$ cat config.mk
export PLATFORM = asap7
export DESIGN_NAME = ncca_seq_mul8_ctrl_flat
export DESIGN_NICKNAME = d
export VERILOG_FILES = /design/src/rtl/ncca_seq_mul8_ctrl_if.sv /design/src/rtl/ncca_seq_mul8_ctrl.sv /design/src/flat_wrapper.sv
export SDC_FILE = /design/constraint.sdc
export NUM_CORES = 1
export LEC_CHECK = 0
export ABC_AREA = 0
export BUFFER_PORTS_ARGS = -buffer_cell BUFx3_ASAP7_75t_R
export CAP_MARGIN = 20
export CORE_MARGIN = 1
export CORE_UTILIZATION = 40
export CORNER = BC
export DETAILED_ROUTE_END_ITERATION = 10
export GPL_TIMING_DRIVEN = 0
export SLEW_MARGIN = 10
export SYNTH_ARGS = -nofsm -noshare
export SYNTH_HDL_FRONTEND = slang
export SYNTH_SLANG_ARGS = --single-unit
$ cat constraint.sdc
# times in ps, capacitances in fF
create_clock -name clk -period 305 [get_ports clk]
set_input_delay 45.75 -clock clk [delete_from_list [all_inputs] [get_ports clk]]
set_output_delay 45.75 -clock clk [all_outputs]
set_load 1 [all_outputs]
$ cat src/rtl/ncca_seq_mul8_ctrl_if.sv
// ----------------------------------------------------------------------------
// ncca_seq_mul8_ctrl_if
// Bundles every handshake and data signal of the sequenced 8x8 multiplier:
//   in_valid/in_ready/a/b     operand pair from upstream
//   sub_a/sub_b/sub_mode/
//   sub_valid/sub_prod        shared external combinational sub-multiplier
//   out_valid/out_ready/prod8 accumulated product to downstream
// Handshake rule for both in_* and out_*: a transfer happens on a rising clk
// edge where valid && ready are both 1; the sender keeps valid and its data
// stable until that edge, and ready may not depend on nothing but state.
// modport slave  : the multiplier sequencer's view.
// modport master : the environment's view (operand source, sub-multiplier,
//                  result sink).
// ----------------------------------------------------------------------------
interface ncca_seq_mul8_ctrl_if #(
  parameter int SUB_W = 4
);
  localparam int W = 2 * SUB_W;

  logic               in_valid;
  logic               in_ready;
  logic [W-1:0]       a;
  logic [W-1:0]       b;
  logic [SUB_W-1:0]   sub_a;
  logic [SUB_W-1:0]   sub_b;
  logic               sub_mode;
  logic               sub_valid;
  logic [2*SUB_W-1:0] sub_prod;
  logic               out_valid;
  logic               out_ready;
  logic [2*W-1:0]     prod8;

  modport slave (
    input  in_valid, a, b, sub_prod, out_ready,
    output in_ready, sub_a, sub_b, sub_mode, sub_valid, out_valid, prod8
  );

  modport master (
    output in_valid, a, b, sub_prod, out_ready,
    input  in_ready, sub_a, sub_b, sub_mode, sub_valid, out_valid, prod8
  );
endinterface

$ cat src/rtl/ncca_seq_mul8_ctrl.sv
// ----------------------------------------------------------------------------
// ncca_seq_mul8_ctrl
// Shares one external SUB_W x SUB_W combinational sub-multiplier across the
// four partial products of a W x W multiply (W = 2*SUB_W). Partial products
// are issued HH, HL, LH, LL and summed into a 2*W-bit accumulator.
// Ports:
//   clk        rising-edge clock
//   rst_n      asynchronous active-low reset
//   bus        ncca_seq_mul8_ctrl_if.slave (operands, sub-multiplier, result)
//   dbg_state  current FSM state encoding (state_t)
// Parameters:
//   SUB_W      sub-multiplier operand width
//   ZERO_SKIP  1: a zero operand goes straight to DONE with product 0
// ----------------------------------------------------------------------------
module ncca_seq_mul8_ctrl #(
  parameter int SUB_W     = 4,
  parameter int ZERO_SKIP = 1
) (
  input  logic                      clk,
  input  logic                      rst_n,
  ncca_seq_mul8_ctrl_if.slave       bus,
  output logic [2:0]                dbg_state
);
  localparam int W = 2 * SUB_W;

  typedef enum logic [2:0] {
    S_IDLE = 3'd0,
    S_HH   = 3'd1,
    S_HL   = 3'd2,
    S_LH   = 3'd3,
    S_LL   = 3'd4,
    S_DONE = 3'd5
  } state_t;

  state_t         state_q, state_d;
  logic [W-1:0]   ra_q, ra_d;
  logic [W-1:0]   rb_q, rb_d;
  logic [2*W-1:0] acc_q, acc_d;
  logic [2*W-1:0] pp_ext;

  always_ff @(posedge clk or negedge rst_n) begin
    if (!rst_n) begin
      state_q <= S_IDLE;
      ra_q    <= '0;
      rb_q    <= '0;
      acc_q   <= '0;
    end else begin
      state_q <= state_d;
      ra_q    <= ra_d;
      rb_q    <= rb_d;
      acc_q   <= acc_d;
    end
  end

  // Sub-product zero-extended to accumulator width before shifting.
  assign pp_ext = {{(2*W-2*SUB_W){1'b0}}, bus.sub_prod};

  // Next-state and accumulator update.
  always_comb begin
    state_d = state_q;
    ra_d    = ra_q;
    rb_d    = rb_q;
    acc_d   = acc_q;
    case (state_q)
      S_IDLE: begin
        if (bus.in_valid) begin
          ra_d  = bus.a;
          rb_d  = bus.b;
          acc_d = '0;
          if ((ZERO_SKIP != 0) && ((bus.a == '0) || (bus.b == '0)))
            state_d = S_DONE;
          else
            state_d = S_HH;
        end
      end
      S_HH: begin
        acc_d   = acc_q + (pp_ext << W);
        state_d = S_HL;
      end
      S_HL: begin
        acc_d   = acc_q + (pp_ext << SUB_W);
        state_d = S_LH;
      end
      S_LH: begin
        acc_d   = acc_q + (pp_ext << SUB_W);
        state_d = S_LL;
      end
      S_LL: begin
        acc_d   = acc_q + pp_ext;
        state_d = S_DONE;
      end
      S_DONE: begin
        if (bus.out_ready) state_d = S_IDLE;
      end
      default: state_d = S_IDLE;
    endcase
  end

  // Sub-multiplier operands decode purely from state and latched operands.
  always_comb begin
    bus.sub_a     = '0;
    bus.sub_b     = '0;
    bus.sub_mode  = 1'b0;
    bus.sub_valid = 1'b0;
    case (state_q)
      S_HH: begin
        bus.sub_a     = ra_q[W-1:SUB_W];
        bus.sub_b     = rb_q[W-1:SUB_W];
        bus.sub_mode  = 1'b1;
        bus.sub_valid = 1'b1;
      end
      S_HL: begin
        bus.sub_a     = ra_q[W-1:SUB_W];
        bus.sub_b     = rb_q[SUB_W-1:0];
        bus.sub_valid = 1'b1;
      end
      S_LH: begin
        bus.sub_a     = ra_q[SUB_W-1:0];
        bus.sub_b     = rb_q[W-1:SUB_W];
        bus.sub_valid = 1'b1;
      end
      S_LL: begin
        bus.sub_a     = ra_q[SUB_W-1:0];
        bus.sub_b     = rb_q[SUB_W-1:0];
        bus.sub_valid = 1'b1;
      end
      default: ;
    endcase
  end

  // in_ready is forced low while reset is held even though state is IDLE.
  assign bus.in_ready  = rst_n && (state_q == S_IDLE);
  assign bus.out_valid = (state_q == S_DONE);
  assign bus.prod8     = acc_q;
  assign dbg_state     = state_q;
endmodule

$ cat src/flat_wrapper.sv
// flat-port wrapper written by rule: the top's interface ports become plain ports
module ncca_seq_mul8_ctrl_flat 
#(
  parameter int SUB_W     = 4,
  parameter int ZERO_SKIP = 1
)
  (clk, rst_n, dbg_state, bus_in_valid, bus_a, bus_b, bus_sub_prod, bus_out_ready, bus_in_ready, bus_sub_a, bus_sub_b, bus_sub_mode, bus_sub_valid, bus_out_valid, bus_prod8);
  ncca_seq_mul8_ctrl_if #(.SUB_W(SUB_W)) bus_i ();
  input  logic clk;
  input  logic rst_n;
  output logic [2:0] dbg_state;
  input wire logic [$bits(bus_i.in_valid)-1:0] bus_in_valid;
  input wire logic [$bits(bus_i.a)-1:0] bus_a;
  input wire logic [$bits(bus_i.b)-1:0] bus_b;
  input wire logic [$bits(bus_i.sub_prod)-1:0] bus_sub_prod;
  input wire logic [$bits(bus_i.out_ready)-1:0] bus_out_ready;
  output wire logic [$bits(bus_i.in_ready)-1:0] bus_in_ready;
  output wire logic [$bits(bus_i.sub_a)-1:0] bus_sub_a;
  output wire logic [$bits(bus_i.sub_b)-1:0] bus_sub_b;
  output wire logic [$bits(bus_i.sub_mode)-1:0] bus_sub_mode;
  output wire logic [$bits(bus_i.sub_valid)-1:0] bus_sub_valid;
  output wire logic [$bits(bus_i.out_valid)-1:0] bus_out_valid;
  output wire logic [$bits(bus_i.prod8)-1:0] bus_prod8;
  assign bus_i.in_valid = bus_in_valid;
  assign bus_i.a = bus_a;
  assign bus_i.b = bus_b;
  assign bus_i.sub_prod = bus_sub_prod;
  assign bus_i.out_ready = bus_out_ready;
  assign bus_in_ready = bus_i.in_ready;
  assign bus_sub_a = bus_i.sub_a;
  assign bus_sub_b = bus_i.sub_b;
  assign bus_sub_mode = bus_i.sub_mode;
  assign bus_sub_valid = bus_i.sub_valid;
  assign bus_out_valid = bus_i.out_valid;
  assign bus_prod8 = bus_i.prod8;
  ncca_seq_mul8_ctrl #(.SUB_W(SUB_W), .ZERO_SKIP(ZERO_SKIP)) u_core (.clk(clk), .rst_n(rst_n), .bus(bus_i), .dbg_state(dbg_state));
endmodule
==> results of run 1 <==
placed cells by master, fill, tap and decap left out, types with 3 or more instances in the layout:
cell / n
AND2x2: 16
AND3x1: 9
AND4x1: 9
AO21x1: 40
AO221x1: 9
AO22x1: 4
AO32x1: 5
AOI211x1: 5
AOI21x1: 8
BUFx2: 17
BUFx3: 60
BUFx4: 5
BUFx6f: 3
DFFASRHQNx1: 35
FAx1: 5
INVx1: 24
INVx2: 6
MAJx2: 11
NAND2x1: 18
NOR2x1: 21
OA211x2: 8
OA21x2: 15
OAI21x1: 7
OAI22x1: 11
OR3x1: 5
OR4x1: 4
TIEHIx1: 35
XNOR2x1: 5
XNOR2x2: 22
XOR2x2: 9
metrics by stage:
stage          instance area, um2  setup slack, ps
2_1_floorplan                50.0             20.1
3_3_place_gp                 57.1            -1.90
3_5_place_dp                 57.1            -2.97
4_1_cts                      58.0             12.0
5_1_grt                      58.0           0.0324
6_report                     58.0             11.2
synthesized netlist by cell type, types with 5 or more instances:
master	n	area share
FAx1	5	0.021
AND2x2	16	0.029
INVx1	24	0.022
OAI21x1	7	0.017
AO21x1	40	0.072
OR3x1	5	0.0090
AOI211x1	5	0.018
XNOR2x2	22	0.073
AOI21x1	8	0.019
BUFx2	17	0.026
AO32x1	5	0.012
OAI22x1	11	0.033
AO221x1	9	0.027
AND3x1	9	0.016
INVx2	6	0.0072
OA21x2	15	0.032
NOR2x1	21	0.038
XOR2x2	9	0.030
BUFx3	5	0.0090
DFFASRHQNx1	35	0.27
XNOR2x1	5	0.018
OA211x2	8	0.019
MAJx2	11	0.030
NAND2x1	18	0.032
AND4x1	9	0.019
power by group through the flow:
stage | logic, uW | clock network [uW] | registers, uW
6_report | 1240 | 134 | 369
5_1_grt | 1290 | 144 | 374
4_1_cts | 1240 | 138 | 369
3_5_place_dp | 1240 | 0 | 373
3_3_place_gp | 1230 | 0 | 372
2_1_floorplan | 1010 | 0 | 363
flip-flops by register name, summed over array words and instances, names as in the netlist:
signal	count
u_core.rb_q	8
u_core.ra_q	8
u_core.bus.prod8	16
u_core.dbg_state	3
cell families (layout without fill, tap and decap cells):
group / Yosys count / count (layout) / share of synthesized area
AOI/OAI and AO/OA: 123 / 123 / 0.305
and+or+nand+nor: 90 / 90 / 0.172
buffers and inverters: 57 / 120 / 0.0767
other: 1 / 35 / 0.000903
DFF: 35 / 35 / 0.274
xor gates and xnor gates: 36 / 36 / 0.121
adders and majority gates: 16 / 16 / 0.0508
layer usage:
layer	wire length (um)	up-vias	track usage
M1	-	1415	-
M2	459	2132	0.195
M3	557	192	0.167
M4	73	57	0.0268
M5	38	0	0.0198
M6	0	0	0
M7	0	-	0
final cells by class:
type                            count  area, um2  area share
Tie cell                           35       1.53      0.0264
Timing Repair Buffer               55       4.81      0.0829
Buffer                             26       2.23      0.0385
Inverter                           31       1.49      0.0256
Clock inverter                      2      0.175     0.00302
Multi-Input combinational cell    265       31.4       0.542
Sequential cell                    35       13.3       0.229
Tap cell                           80       2.33      0.0402
Clock buffer                        6      0.744      0.0128
worst min-delay path by stage:
stage	to	slack (ps)	cells past startpoint
6_report	u_core.rb_q[4]	8	1
5_1_grt	u_core.rb_q[4]	8	1
4_1_cts	u_core.rb_q[4]	10	1
3_5_place_dp	u_core.bus.prod8[2]	39	1
3_3_place_gp	u_core.bus.prod8[2]	39	1
2_1_floorplan	u_core.bus.prod8[0]	29	0
==> impl_metrics.tcl, run 1 <==
set metrics [dict create \
    cts-root-buf "BUFx4" \
    regToRegSetupSlack_ps 16 \
    start_util 0.409 \
    period_share 0.963 \
    cp_top_family "buffers and inverters" \
    leakage_uw 0.0321 \
    insertion_delay_ps 44 \
    postSynthAreaPerCell_um2 0.135 \
    cp.required_ps 259 \
    cts_resized 0 \
    overflow 0 \
    max_freq_mhz 3400 \
    wl_per_cell_um 2.11 \
    worstReg2RegEnd "u_core.bus.prod8[7]" \
    async_flop_share 1.00 \
    drv_cap 0 \
    post-cts-setup-buffers 0 \
    worst_pin_slew_ps 91.2 \
    ys.flop_type "DFFASRHQNx1" \
    rows 40 \
    pwr-share-seq 0.212 \
    io_pins 59 \
    ff2ff_path_depth 10 \
    setup_viol_count_final 0 \
    detail-route-antenna-nets 0 \
    p_int_uw 998 \
    crit_top_cell "BUFx2" \
    cts_max_path_buffers 2 \
    endpoint_kind "output port" \
    yosys_register_bits 35 \
    layout.nets 487 \
    cts_sinks 35 \
    finalCriticalPeriod_ps 294 \
    gp_congestion 0.564 \
    swShare 0.428 \
    cts_made_buffers 5 \
    vias 3796 \
    syn_to_final_growth_pct 19.7 \
    whs_ps 7.56 \
    power_uw 1740 \
    critPathKind "flop to output port" \
    io_buffer_count 55 \
    grt_setup_unrepaired "false" \
    critPathBufInv 4 \
    grt_pass1_vias 3590 \
    drive_gt1_frac 0.413 \
    crit_fanout 10 \
    fin_util 0.490 \
    cp-endpoint "bus_sub_b[3]" \
    htree_levels 2 \
    slowest_delay_ps 40 \
    outcome "complete, no violations" \
    powerDensity_nw_per_um2 30100 \
    grt_usage 0.0837 \
    fin_cells 535 \
    netlist_instances 358 \
    worstSetupStartpoint "u_core.dbg_state[2]" \
    drtPass1Iterations 4 \
    placedCellCount 527 \
    dieArea_um2 169 \
    first_iter_violations 84 \
    drt-vias-per-instance 7.10 \
    grt_first_pass_wirelength_mm 1.79 \
    skew_ps 3.11 \
    die_w_um 13.0 \
    clkTransAtPathRegs_ps 19 \
    relSlewSlack 0.715 \
    netlist_area_um2 48.5 \
    hold_violations 0 \
    die_h_um 13.0 \
    diodes 0 \
    cp_slowest_cell "DFFASRHQNx1" \
    ys_types 42 \
    grt_max_degree 37 \
    hold_path.class "primary input to async pin" \
    clockPowerShare 0.077 \
    p_switching_uw 746 \
    cts_tree "done" \
    dp_hpwl_um 885 \
    timing.rr.start "u_core.bus.prod8[0]" \
    fillers 679 \
    cp.depth 7 \
    path_cells "BUFx2 -> INVx1 -> BUFx2 -> NAND2x1 -> AO21x1 -> OAI22x1 -> BUFx3" \
    ys_seq_area_frac 0.274 \
    cp.arrival_ps 248 \
    power_frac_comb 0.711 \
    drc_errors 0 \
    wirelength_mm 1.13 \
    hold_buffers 0 \
    crit_path_start_kind "flop" \
    yosysWarnings 1 \
    tns_ps 0 \
    slew_viol_final 0 \
    core_area_um2 118 \
    peakVddDrop_v 0.0110 \
]
No activity file was read; power rests on OpenSTA's default activity.
==> run 2: changes to the inputs <==
--- a/config.mk
+++ b/config.mk
@@ -14,4 +14,5 @@
 export DETAILED_ROUTE_END_ITERATION = 10
 export GPL_TIMING_DRIVEN = 0
+export RECOVER_POWER = 50
 export SLEW_MARGIN = 10
 export SYNTH_ARGS = -nofsm -noshare
==> constraint.sdc (replaced) <==
# times in ps, capacitances in fF
create_clock -name clk -period 305 [get_ports clk]
set_input_delay 15.25 -clock clk [delete_from_list [all_inputs] [get_ports clk]]
set_output_delay 15.25 -clock clk [all_outputs]
set_load 1 [all_outputs]
==> impl_metrics.tcl, run 2 (synthesis gave the netlist of run 1 again) <==
set metrics [dict create \
    m4_wirelength_um 75 \
    drt-vias-per-instance 6.94 \
    cts-root-buf "BUFx4" \
    powerDensity_nw_per_um2 28900 \
    critPathKind "flop to flop" \
    layout_commonest_cell "BUFx2" \
    crit_fanout 4 \
    postLayoutCellArea_um2 60.5 \
    grt_first_pass_wirelength_mm 1.88 \
    cp.required_ps 336 \
    dp_hpwl_um 885 \
    post-cts-setup-buffers 0 \
    wirelength_mm 1.18 \
    finalCriticalPeriod_ps 288 \
    drc_errors 0 \
    cts_tree "done" \
    wl_per_cell_um 2.06 \
    tns_ps 0 \
    io_pins 59 \
    vias 3972 \
    gp_congestion 0.564 \
    die_h_um 13.0 \
    io_buffer_count 55 \
    start_util 0.409 \
    grt_pass1_vias 3782 \
    drv_cap 0 \
    power_uw 1750 \
    grt_max_degree 36 \
    relSlewSlack 0.592 \
    insertion_delay_ps 44 \
    hold_path.class "primary input to flop" \
    wl_m3_um 598 \
    drtPass1Iterations 4 \
    period_share 0.946 \
    rows 40 \
    endpoint_kind "flop" \
    setup_viol_count_final 0 \
    layout_common_cells "BUFx2 (64), BUFx3 (51), AO21x1 (40)" \
    cts_made_buffers 5 \
    dieArea_um2 169 \
    cp.arrival_ps 320 \
    outcome "complete, no violations" \
    fillers 683 \
    drive_gt1_frac 0.451 \
    core_area_um2 118 \
    clkTransAtPathRegs_ps 18 \
    multi_input_area_um2 31.4 \
    peakVddDrop_v 0.0112 \
    hold_violations 0 \
    detail-route-antenna-nets 0 \
    whs_ps 1.21 \
    seq_area_um2 13.3 \
    grt_setup_unrepaired "false" \
    die_w_um 13.0 \
    diodes 0 \
    max_freq_mhz 3470 \
    cts_sinks 35 \
    first_iter_violations 106 \
    syn_to_final_growth_pct 24.8 \
    leakage_uw 0.0333 \
    htree_levels 2 \
    largest_reg_flops 16 \
    drt-m2-wl_um 464 \
    placed_area_um2 57.1 \
    slew_viol_final 0 \
    crit_path_start_kind "flop" \
    skew_ps 2.83 \
    cts_max_path_buffers 2 \
    worst_pin_slew_ps 130 \
    grt_usage 0.0880 \
    overflow 0 \
    layout.nets 524 \
]
## run 2: cell types whose count changed in the layout (fill, tap and decap cells not counted), sizes merged
cell / delta
BUF: +37
## run 2: layout make-up
class                   instances  share of cell area
multi-input cells             265               0.520
flip-flops and latches         35               0.219
repair buffers                 92               0.122
well taps                      80              0.0386
plain buffers                  26              0.0354
tie cells                      35              0.0253
inverters                      31              0.0239
clock buffers                   6              0.0123
clock inverters                 2             0.00289
## run 2: per-stage QoR
stage          instances  setup WS (ps)   util
6_report             572           16.5  0.511
3_3_place_gp         527           20.4  0.482
4_1_cts              572           15.7  0.513
3_5_place_dp         527           18.2  0.482
2_1_floorplan        392           34.0      -
5_1_grt              572           4.83  0.511
## run 2: worst max-delay path, cell delays in order (launching register included)
cell and delay, ps:
DFFASRHQNx1 45, INVx1 15, NAND2x1 10, FAx1 29, FAx1 39, MAJx2 35
AOI211x1 12, OA31x2 27, XOR2x2 28, AND4x1 22, OR3x1 13
## run 2: path summary, 6_finish.rpt
path | start | to | slack [ps] | cells after the start
min in group asynchronous | rst_n | u_core.rb_q[6] | 14 | 3
setup / recovery | u_core.bus.prod8[0] | u_core.bus.prod8[7] | 17 | 10
setup reg to reg | u_core.bus.prod8[0] | u_core.bus.prod8[7] | 17 | 10
max in group asynchronous | rst_n | u_core.bus.prod8[2] | 259 | 3
hold reg to reg | u_core.bus.prod8[2] | u_core.bus.prod8[2] | 39 | 1
hold / removal | bus_sub_prod[0] | u_core.bus.prod8[0] | 1 | 3
## run 2: layer usage
layer	track usage	share of wire
M2	0.199	0.39
M3	0.180	0.51
M4	0.0275	0.064
M5	0.0225	0.036
M6	0	0
M7	0	0
## run 2: timing repair
action / 4_1_cts / 5_1_grt
hold endpoints to repair: 53 / 0
resized for setup: 0 / 0
hold buffers: 37 / 0
endpoints found under the setup margin: 0 / 0
## run 2: power breakdown
group	internal, uW	total, uW	switching [uW]
logic	650	1250	595
registers	283	368	85.1
clock network	65.7	134	68.0
total	1000	1750	748
==> run 3: changes to the inputs <==
- BUFFER_PORTS_ARGS: -buffer_cell BUFx3_ASAP7_75t_R -> -buffer_cell BUFx2_ASAP7_75t_R
==> impl_metrics.tcl, run 3 (synthesis gave the netlist of run 1 again) <==
set metrics [dict create \
    crit_path_start_kind "flop" \
    core_area_um2 118 \
    cp.depth 10 \
    p_int_uw 971 \
    layout_commonest_cell "BUFx2" \
    htree_levels 2 \
    powerDensity_nw_per_um2 28700 \
    peakVddDrop_v 0.00975 \
    drv_cap 0 \
    layout.nets 521 \
    cp_top_family "adder cells" \
    largest_reg_flops 16 \
    p_switching_uw 736 \
    grt_pass1_vias 3755 \
    slowest_delay_ps 44 \
    max_freq_mhz 3500 \
    wirelength_mm 1.15 \
    vias 3919 \
    dp_hpwl_um 883 \
    postLayoutSetupSlackWorst_ps 19.2 \
    cp.arrival_ps 317 \
    wl_per_cell_um 2.01 \
    clockPowerShare 0.078 \
    post-cts-setup-buffers 0 \
    grt_usage 0.0847 \
    relSlewSlack 0.630 \
    overflow 0 \
    drc_errors 0 \
    cts_sinks 35 \
    leakage_uw 0.0321 \
    finalCriticalPeriod_ps 286 \
    dieArea_um2 169 \
    grt_first_pass_wirelength_mm 1.82 \
    wl_m3_um 570 \
    path_cells "INVx1 -> NAND2x1 -> FAx1 -> FAx1 -> MAJx2 -> AOI211x1 -> OA31x2 -> XOR2x2 -> AND4x1 -> OR3x1" \
    grt_max_degree 37 \
    cts_max_path_buffers 2 \
    ff2ff_path_depth 10 \
    period_share 0.937 \
    tns_ps 0 \
    swShare 0.431 \
    outcome "complete, no violations" \
    clkTransAtPathRegs_ps 18 \
    start_util 0.409 \
    detail-route-antenna-nets 0 \
    drt-vias-per-instance 6.89 \
    skew_ps 2.80 \
    cts_made_buffers 5 \
    diodes 0 \
    critPathBufInv 1 \
    m4_wirelength_um 77 \
    pwr-share-seq 0.215 \
    power_frac_comb 0.707 \
    drive_gt1_frac 0.448 \
    gp_congestion 0.566 \
    drtPass1Iterations 4 \
    die_w_um 13.0 \
    slew_viol_final 0 \
    die_h_um 13.0 \
    cts-root-buf "BUFx4" \
    hold_violations 0 \
    io_buffer_count 55 \
    critPathKind "flop to flop" \
    endpoint_kind "flop" \
    cp.required_ps 336 \
    detailedPlace.worstSlack_ps 18.8 \
    crit_fanout 4 \
    worst_pin_slew_ps 118 \
    syn_to_final_growth_pct 22.9 \
    io_pins 59 \
    hold_path.class "primary input to flop" \
    grt_setup_unrepaired "false" \
    drt-m2-wl_um 447 \
    hold_path_depth 4 \
    setup_viol_count_final 0 \
    crit_top_cell "FAx1" \
    first_iter_violations 132 \
    insertion_delay_ps 43 \
    layout_common_cells "BUFx2 (109), AO21x1 (40), DFFASRHQNx1 (35), TIEHIx1 (35), INVx1 (27)" \
    cp_slowest_cell "DFFASRHQNx1" \
    cts_tree "done" \
    rows 40 \
]
-- run 3: cell types whose count changed in the layout (fill, tap and decap cells not counted) --
cell / previous run / this run
BUFx2: 64 / 109
BUFx3: 51 / 4
INVx3: 1 / 0
INVx4: 1 / 2
INVx5: 1 / 0
-- run 3: path summary, 6_finish.rpt --
path	slack, ps	to	startpoint
worst max-delay path	19	u_core.bus.prod8[7]	u_core.bus.prod8[0]
min in group asynchronous	2	u_core.rb_q[4]	rst_n
worst max register to register	19	u_core.bus.prod8[7]	u_core.bus.prod8[0]
max in group asynchronous	278	u_core.bus.prod8[2]	rst_n
worst min-delay path	1	u_core.dbg_state[0]	bus_out_ready
worst min register to register	39	u_core.bus.prod8[2]	u_core.bus.prod8[2]
-- run 3: stage by stage --
stage | instance area [um2] | hold slack [ps] | instances | util | power [uW]
6_report | 59.5 | 1.30 | 569 | 0.503 | 1710
2_1_floorplan | 50.0 | -1.65 | 392 | - | 1370
5_1_grt | 59.5 | 0.543 | 569 | 0.503 | 1770
3_5_place_dp | 56.3 | 31.2 | 527 | 0.475 | 1580
3_3_place_gp | 56.3 | 31.1 | 527 | 0.475 | 1570
4_1_cts | 59.7 | 0.332 | 569 | 0.504 | 1720
-- run 3: worst min-delay path, delay by kind of cell --
family	cells	cell delay, ps
buf+inv	2	24
compound gates	2	19
-- run 3: final cells by class --
cell class                 instances  area [um2]
tie                               35        1.53
timing repair buffer              89        6.49
sequential                        35        13.3
inverter                          31        1.44
clock inverter                     1      0.0875
multi-input combinational        265        31.4
tap                               80        2.33
buffer                            26        2.14
fill                             654        58.8
clock buffer                       7       0.816
-- run 3: timing repair --
| item | CTS | global route |
|---|---|---|
| resized for setup | 0 | 0 |
| hold buffers | 34 | 0 |
| hold endpoints to repair | 53 | 0 |
-- run 3: routing by layer --
layer / track usage / up-vias / share of wire
M1: - / 1485 / -
M2: 0.191 / 2178 / 0.39
M3: 0.172 / 192 / 0.50
M4: 0.0270 / 64 / 0.067
M5: 0.0237 / 0 / 0.045
M6: 0 / 0 / 0
M7: 0 / - / 0
-- run 3: power by group through the flow --
| stage | clock [uW] | sequential (uW) | combinational (uW) |
|---|---|---|---|
| final | 133 | 368 | 1210 |
| after global routing | 141 | 373 | 1260 |
| after CTS | 136 | 369 | 1220 |
| after detailed placement | 0 | 373 | 1200 |
| after global placement | 0 | 372 | 1200 |
| after floorplan | 0 | 363 | 1010 |
